===== config.mk =====
export PLATFORM = ihp-sg13g2
export DESIGN_NAME = alu_shifter_flat
export DESIGN_NICKNAME = d
export VERILOG_FILES = /design/src/rtl/alu_pkg.sv /design/src/rtl/alu_shifter_if.sv /design/src/rtl/alu_shifter_shift_core.sv /design/src/rtl/alu_shifter.sv /design/src/flat_wrapper.sv
export SDC_FILE = /design/constraint.sdc
export NUM_CORES = 1
export LEC_CHECK = 0
export BUFFER_PORTS_ARGS = -buffer_cell sg13g2_buf_2
export CAP_MARGIN = 10
export CORE_AREA = 20 20 83 86
export DETAILED_ROUTE_END_ITERATION = 7
export DIE_AREA = 0 0 103 106
export GPL_TIMING_DRIVEN = 0
export SLEW_MARGIN = 25
export SYNTH_ARGS = -nofsm -noshare
export SYNTH_HDL_FRONTEND = slang
export SYNTH_SLANG_ARGS = --single-unit
export TNS_END_PERCENT = 10

===== constraint.sdc =====
create_clock -name clk -period 0.8 [get_ports clk]
set_input_delay 0.04 -clock clk [delete_from_list [all_inputs] [get_ports clk]]
set_output_delay 0.04 -clock clk [all_outputs]
set_load 0.01 [all_outputs]

===== src/rtl/alu_pkg.sv =====
// Shared constants for the ALU datapath shift unit.
package alu_pkg;

    localparam int unsigned ALU_WIDTH = 16;

    // Direction encodings on Control
    localparam logic SHIFT_LEFT  = 1'b0;
    localparam logic SHIFT_RIGHT = 1'b1;

endpackage


===== src/rtl/alu_shifter_if.sv =====
// Operand/result bundle between the datapath and the shift unit.
interface alu_shifter_if
    import alu_pkg::*;
#(
    parameter int unsigned WIDTH = ALU_WIDTH
);

    logic             Control;
    logic [WIDTH-1:0] A;
    logic [WIDTH-1:0] Answer;

    modport master (
        output Control,
        output A,
        input  Answer
    );

    modport slave (
        input  Control,
        input  A,
        output Answer
    );

endinterface


===== src/rtl/alu_shifter_shift_core.sv =====
// Combinational single-direction logical shift; produces the next Answer.
module shift_core
    import alu_pkg::*;
#(
    parameter int unsigned WIDTH     = ALU_WIDTH,
    parameter int unsigned SHIFT_AMT = 1
) (
    input  logic             Control,
    input  logic [WIDTH-1:0] A,
    output logic [WIDTH-1:0] result
);

    // Only an explicit right encoding shifts right; anything else, X included, shifts left
    always_comb begin
        result = '0;
        if (Control == SHIFT_RIGHT) begin
            result = A >> SHIFT_AMT;
        end else begin
            result = A << SHIFT_AMT;
        end
    end

endmodule


===== src/rtl/alu_shifter.sv =====
// Registered 16-bit logical shifter: one-cycle latency, async active-low clear.
module alu_shifter
    import alu_pkg::*;
#(
    parameter int unsigned WIDTH     = ALU_WIDTH,
    parameter int unsigned SHIFT_AMT = 1
) (
    input  logic          clk,
    input  logic          rst_n,
    alu_shifter_if.slave  bus
);

    logic [WIDTH-1:0] next_answer;

    shift_core #(
        .WIDTH     (WIDTH),
        .SHIFT_AMT (SHIFT_AMT)
    ) u_shift_core (
        .Control (bus.Control),
        .A       (bus.A),
        .result  (next_answer)
    );

    // Output register: cleared immediately on reset, reloaded every edge otherwise
    always_ff @(posedge clk or negedge rst_n) begin
        if (!rst_n) begin
            bus.Answer <= '0;
        end else begin
            bus.Answer <= next_answer;
        end
    end

endmodule


===== src/flat_wrapper.sv =====
// flat-port wrapper written by rule: the top's interface ports become plain ports
module alu_shifter_flat import alu_pkg::*;
#(
    parameter int unsigned WIDTH     = ALU_WIDTH,
    parameter int unsigned SHIFT_AMT = 1
)
  (clk, rst_n, bus_Control, bus_A, bus_Answer);
  alu_shifter_if #(.WIDTH(WIDTH)) bus_i ();
  input  logic clk;
  input  logic rst_n;
  input wire logic [$bits(bus_i.Control)-1:0] bus_Control;
  input wire logic [$bits(bus_i.A)-1:0] bus_A;
  output wire logic [$bits(bus_i.Answer)-1:0] bus_Answer;
  assign bus_i.Control = bus_Control;
  assign bus_i.A = bus_A;
  assign bus_Answer = bus_i.Answer;
  alu_shifter #(.WIDTH(WIDTH), .SHIFT_AMT(SHIFT_AMT)) u_core (.clk(clk), .rst_n(rst_n), .bus(bus_i));
endmodule

==> impl_metrics.csv, run 1 <==
group,metric,value,unit
outcome,status,"complete, no violations",
synth,ys_warn_count,1,
floorplanning,taps,0,
layout,seq_area,784,µm²
clock_network,cts_root_buffer,"buf_2",
floorplanning,die_y,106,µm
route,antenna_left,0,
clock_network,cts_sinks,16,
floorplanning,core,3770,µm²
layout,largest-register,"u_core.bus.Answer",
setup_path,crit_type,"in -> reg",
floorplanning,ios,35,
synth,synth_area,1160,µm²
hold_path,hp-class,"in -> reg",
global_route,grt_start_max_net_pins,9,
pwr,intPower,1.36,mW
route,viasPerCell,4.83,
flow_run,maxCapViolations,0,
route,drtIter0Drc,36,
floorplanning,die-width,103,µm
pwr,swShare,14.8,%
timing,fmax,1830,MHz
synth,ys_types,6,
global_route,grt_pass1_wl,3.10,mm
layout,fin_nets,98,
timing,fin_crit,546,ps
timing,tightestPinTransition,222,ps
layout,top_regs,"u_core.bus.Answer (16)",
route,vias,372,
setup_path,cp.arrival,610,ps
layout,multi_input_area,283,µm²
synth,synth-seq-area-share,67.7,%
timing,drv_fanout,0,
timing,relSlewSlack,91.1,%
timing,hold_viol,0,
synth,synth-seq-cells,16,
floorplanning,initial_core_util,30.7,%
layout,fillers,241,
clock_network,clk_path_buf_depth,2,
route,drc,0,
layout,final_common_cell,"buf_2",
hold_path,holdPathEnd,"u_core.bus.Answer[14]$_DFF_PN0_",
global_route,grt_remaining_overflow,0,
global_route,antenna_found_initial,0,
pwr,p_leak,148,nW
timing,rsz0062_at_grt,"no",
clock_network,clk_pin_slew,50,ps
timing,finalCritPeriodShare,68.3,%
layout,post-route-util,41.3,%
pwr,p_switching,236,µW
clock_network,cts_resized,0,
pwr,combinationalPowerShare,11.4,%
place,place.port_buffers,33,
timing,worst_slack,254,ps
synth,netlist_instances,34,
setup_path,endpoint_kind,"flip-flop",
floorplanning,rows,16,
layout,largest_reg_flops,16,
timing,setup_violations,0,
layout,num_antenna_cells,0,
floorplanning,die_area,10900,µm²
global_route,track_usage,3.11,%
place,gp_congestion,0.504,
global_route,grt_pass1_vias,424,
setup_path,setup.worst_path.start_class,"input pin",
setup_path,crit_fanout,2,
clock_network,cts_tree,"built",
setup_path,required,860,ps
timing,maxSlewViolCount,0,
layout,drive_gt1_share,59.7,%
clock_network,post-cts-setup-buffers,0,
layout,mostFrequentLayoutCells,"buf_2, dfrbpq_1, mux2_1, mux2_2, buf_1",
pwr,irDropWorstVdd,4620,µV
pwr,clkPwrFrac,17.9,%
layout,flow.area_growth_from_synthesis,34.5,%
hold_path,hold_depth,2,
timing,fin_setup_tns,0,ps
route,drt_pass1_iterations,2,
route,wl_per_cell,28.8,µm
place,dp_hpwl,1.83,mm
pwr,seqPwrFrac,70.7,%
pwr,power_density,1020,nW/µm²
hold_path,hp-start,"bus_A[15]",
synth,syn_nets,53,
synth,avgSynthCellArea,34.0,µm²
place,place_ws,99.0,ps
clock_network,htree_num_levels,2,
route,routed_wirelength,2.22,mm
clock_network,ctsHoldBuffers,0,
clock_network,cts_made_buffers,5,
==> routing by layer <==
metal   vias up  wire (µm)  global-route usage, %
Metal2      154       1530                   9.98
Metal5        -          0                      0
Metal4        0          6                      0
Metal3        2        682                   3.49
Metal1      216          -                      -
==> power groups by stage <==
stage	sequential, mW	combinational [mW]	clock [mW]
after floorplan	1.15	0.0700	0
after CTS	1.13	0.180	0.293
after detailed placement	1.14	0.180	0
after global placement	1.14	0.175	0
final	1.13	0.181	0.285
after global routing	1.13	0.195	0.331
==> cells in the mapped netlist (all sizes together) <==
| master | number | area share, % |
|---|---|---|
| and2 | 1 | 0.78 |
| buf | 2 | 7.8 |
| dfrbpq | 16 | 68 |
| mux2 | 14 | 23 |
| nor2b | 1 | 0.78 |
==> per-stage QoR <==
step	power [mW]	cell area, µm²	instances	hold WS, ps
after global placement	1.31	1460	67	202
after global routing	1.65	1560	77	26.8
after CTS	1.60	1520	75	9.60
after floorplan	1.22	1160	34	129
after detailed placement	1.32	1480	70	204
final	1.59	1560	77	53.4
==> critical path, cell delays in order <==
cell and delay (ps):
dlygate4sd3_1 360, buf_2 80, mux2_2 120
==> how the worst max path moves through the flow <==
stage | startpoint | to | slack [ps] | cells past startpoint
final | bus_A[1] | u_core.bus.Answer[2]$_DFF_PN0_ | 250 | 3
after CTS | bus_Control | u_core.bus.Answer[6]$_DFF_PN0_ | 290 | 4
after floorplan | bus_Control | u_core.bus.Answer[10]$_DFF_PN0_ | 370 | 3
after global placement | bus_Control | u_core.bus.Answer[7]$_DFF_PN0_ | 350 | 3
after detailed placement | bus_Control | u_core.bus.Answer[6]$_DFF_PN0_ | 100 | 4
after global routing | u_core.bus.Answer[0]$_DFF_PN0_ | bus_Answer[0] | 270 | 1
==> area by class of cell <==
class	count	area share [%]
multi-input combinational	16	18.2
clock buffer	5	2.91
sequential	16	50.3
buffer	2	5.83
timing repair buffer	38	22.7
==> kinds of logic after synthesis <==
| family | count (synthesis) | synth area share (%) |
|---|---|---|
| buffers and inverters | 2 | 7.84 |
| flip-flops | 16 | 67.7 |
| multiplexers | 14 | 22.9 |
| AND/OR/NAND/NOR | 2 | 1.57 |
(Power assumes the default switching activity.)
==> run 2: changes to the inputs <==
Settings changed: ABC_AREA set to 1.
==> run 2 against run 1 <==
  * Core utilization increased by 3.5 points
  * Global-route usage increased by 0.29 points
  * Synthesized cell count increased by 91%
  * Sequential cell count unchanged
  * Critical path type unchanged
  * Combinational power increased by 6%
  * Power increased by 0.48%
  * Cell count increased by 39%
  * First-iteration DRC count decreased by 67%
  * Synthesized area increased by 14%
  * Worst hold slack got worse by 31 ps
  * Die area unchanged
  * Wire length increased by 9.6%
==> impl_metrics.csv, run 2 <==
group,metric,value,unit
synth,synth_top_cell_area_share,59.6,%
pwr,p_total,1.60,mW
timing,rsz0062_at_grt,"no",
route,drc,0,
synth,ys_warn_count,1,
layout,final_common_cell,"buf_2",
setup_path,crit_chain,"buf_16, inv_8, buf_16, buf_1, nand2_2, nand2_2",
setup_path,path_delay_family,"buffers and inverters",
place,gp_congestion,0.519,
route,drt_pass1_iterations,4,
clock_network,ctsHoldBuffers,0,
setup_path,critPathSlowestCell,"buf_1",
clock_network,cts_resized,0,
outcome,status,"complete, no violations",
global_route,metal2_usage,9.15,%
route,wl_metal2,1.37,mm
floorplanning,die-width,103,µm
global_route,track_usage,3.40,%
global_route,use_metal4,0,%
synth,netlist_instances,65,
timing,tightestPinTransition,242,ps
pwr,swShare,15.7,%
route,vias,480,
layout,largest-register,"u_core.bus.Answer",
clock_network,clk_path_buf_depth,2,
synth,syn_nets,84,
synth,synth-seq-area-share,59.6,%
setup_path,setup.worst_path.start_class,"input pin",
synth,synthTopCellsByArea,"dfrbpq_1, nand2_2, nand2_1",
timing,drv_fanout,0,
synth,ys_types,8,
synth,synth.most_common_cell,"nand2_1",
pwr,irDropWorstVdd,3710,µV
clock_network,htree_num_levels,2,
timing,setup_violations,0,
floorplanning,core,3770,µm²
route,metal4WireLength,12,µm
floorplanning,die_y,106,µm
clock_network,cts_sinks,16,
floorplanning,rows,16,
pwr,seqPwrFrac,70.8,%
global_route,top_usage_layer,"Metal2",
clock_network,post-cts-setup-buffers,0,
flow_run,maxCapViolations,0,
synth,synth_common_cells,"nand2_1, nand2_2, dfrbpq_1",
setup_path,cp_num_buf_inv,4,
pwr,intPower,1.35,mW
clock_network,cts_tree,"built",
route,wl_metal3,1.04,mm
floorplanning,ios,35,
floorplanning,taps,0,
layout,num_antenna_cells,0,
clock_network,cts_made_buffers,5,
setup_path,cp.arrival,530,ps
synth,avgSynthCellArea,20.2,µm²
setup_path,required,860,ps
pwr,p_leak,143,nW
place,placed_area,1640,µm²
global_route,grt_pass1_vias,539,
timing,hold_viol,0,
hold_path,hp-class,"in -> reg",
global_route,grt_start_max_net_pins,9,
layout,largest_reg_flops,16,
route,drtIter0Drc,12,
route,routed_wirelength,2.43,mm
layout,mostFrequentLayoutCells,"buf_2, nand2_1, nand2_2, dfrbpq_1, buf_1",
global_route,grt_pass1_wl,3.74,mm
clock_network,clk_pin_slew,50,ps
place,dp_hpwl,2.01,mm
route,viasPerCell,4.49,
setup_path,endpoint_kind,"flip-flop",
timing,fmax,2090,MHz
hold_path,holdPathEnd,"u_core.bus.Answer[1]$_DFF_PN0_",
global_route,grt_remaining_overflow,0,
layout,top_regs,"u_core.bus.Answer (16)",
layout,stdcell_area,1690,µm²
setup_path,cpPeakStageDelay,210,ps
synth,synth-seq-cells,16,
synth,yosys_most_used_dff,"dfrbpq_1",
pwr,power_density,947,nW/µm²
setup_path,crit_type,"in -> reg",
hold_path,hp-start,"bus_A[0]",
pwr,combinationalPowerShare,11.9,%
timing,hold_slack,22.4,ps
timing,finalCritPeriodShare,59.7,%
global_route,use_metal3,5.07,%
pwr,clkPwrFrac,17.3,%
synth,synth_top_area_cell,"dfrbpq_1",
floorplanning,initial_core_util,34.9,%
hold_path,hold_depth,3,
synth,synth_area,1320,µm²
floorplanning,die_area,10900,µm²
setup_path,crit_fanout,8,
global_route,antenna_found_initial,0,
clock_network,cts_root_buffer,"buf_2",
place,placed_cells,102,
timing,relSlewSlack,90.4,%
timing,fin_crit,477,ps
route,antenna_left,0,
layout,drive_gt1_share,57.9,%
place,place.port_buffers,33,
layout,fin_cells,107,
timing,fin_setup_tns,0,ps
layout,flow.area_growth_from_synthesis,28.4,%
layout,fin_nets,128,
route,wl_per_cell,22.7,µm
pwr,p_switching,252,µW
timing,maxSlewViolCount,0,
## run 2: cell count changes in the layout (fill, tap and decap cells not counted)
cell | before | now
and2_1 | 1 | 0
mux2_1 | 8 | 0
nand2_2 | 0 | 20
mux2_2 | 6 | 0
dlygate4sd3_1 | 2 | 0
buf_1 | 3 | 4
inv_8 | 0 | 1
nand2_1 | 0 | 23
inv_1 | 0 | 1
buf_8 | 0 | 1
## run 2: worst max path at each step
stage,start,end,cells past startpoint
CTS,u_core.bus.Answer[6]$_DFF_PN0_,bus_Answer[6],1
floorplan,bus_Control,u_core.bus.Answer[1]$_DFF_PN0_,5
global route,bus_Control,u_core.bus.Answer[2]$_DFF_PN0_,6
detailed placement,bus_Control,u_core.bus.Answer[5]$_DFF_PN0_,6
finish,bus_Control,u_core.bus.Answer[4]$_DFF_PN0_,6
global placement,rst_n,u_core.bus.Answer[1]$_DFF_PN0_,1
## run 2: logic make-up (layout without fill, tap and decap cells)
group         after synthesis  count (layout)  synth area share, %
simple gates               44              44                 29.9
flops                      16              16                 59.6
buf+inv                     5              47                 10.5
## run 2: power groups by stage
stage	Combinational [mW]	Clock, mW	Sequential, mW
2_1_floorplan	0.0790	0	1.16
3_3_place_gp	0.189	0	1.14
3_5_place_dp	0.196	0	1.15
4_1_cts	0.196	0.286	1.13
5_1_grt	0.213	0.320	1.13
6_report	0.191	0.277	1.13
## run 2: final cells by class
class / count / area [µm²]
Sequential cell: 16 / 784
Buffer: 3 / 114
Inverter: 2 / 23.6
Fill cell: 231 / 2080
Timing Repair Buffer: 37 / 328
Clock buffer: 5 / 45.4
Multi-Input combinational cell: 44 / 394
## run 2: stage by stage
| stage | worst slack, ps | util [%] |
|---|---|---|
| floorplan | 420 | - |
| global placement | 374 | 42.8 |
| detailed placement | 133 | 43.6 |
| CTS | 313 | 44.8 |
| global route | 266 | 44.8 |
| finish | 323 | 44.8 |
## run 2: metal layers
| metal | share of wire (%) | up-vias |
|---|---|---|
| Metal2 | 57 | 183 |
| Metal5 | 0 | - |
| Metal4 | 0.49 | 0 |
| Metal3 | 43 | 6 |
| Metal1 | - | 291 |
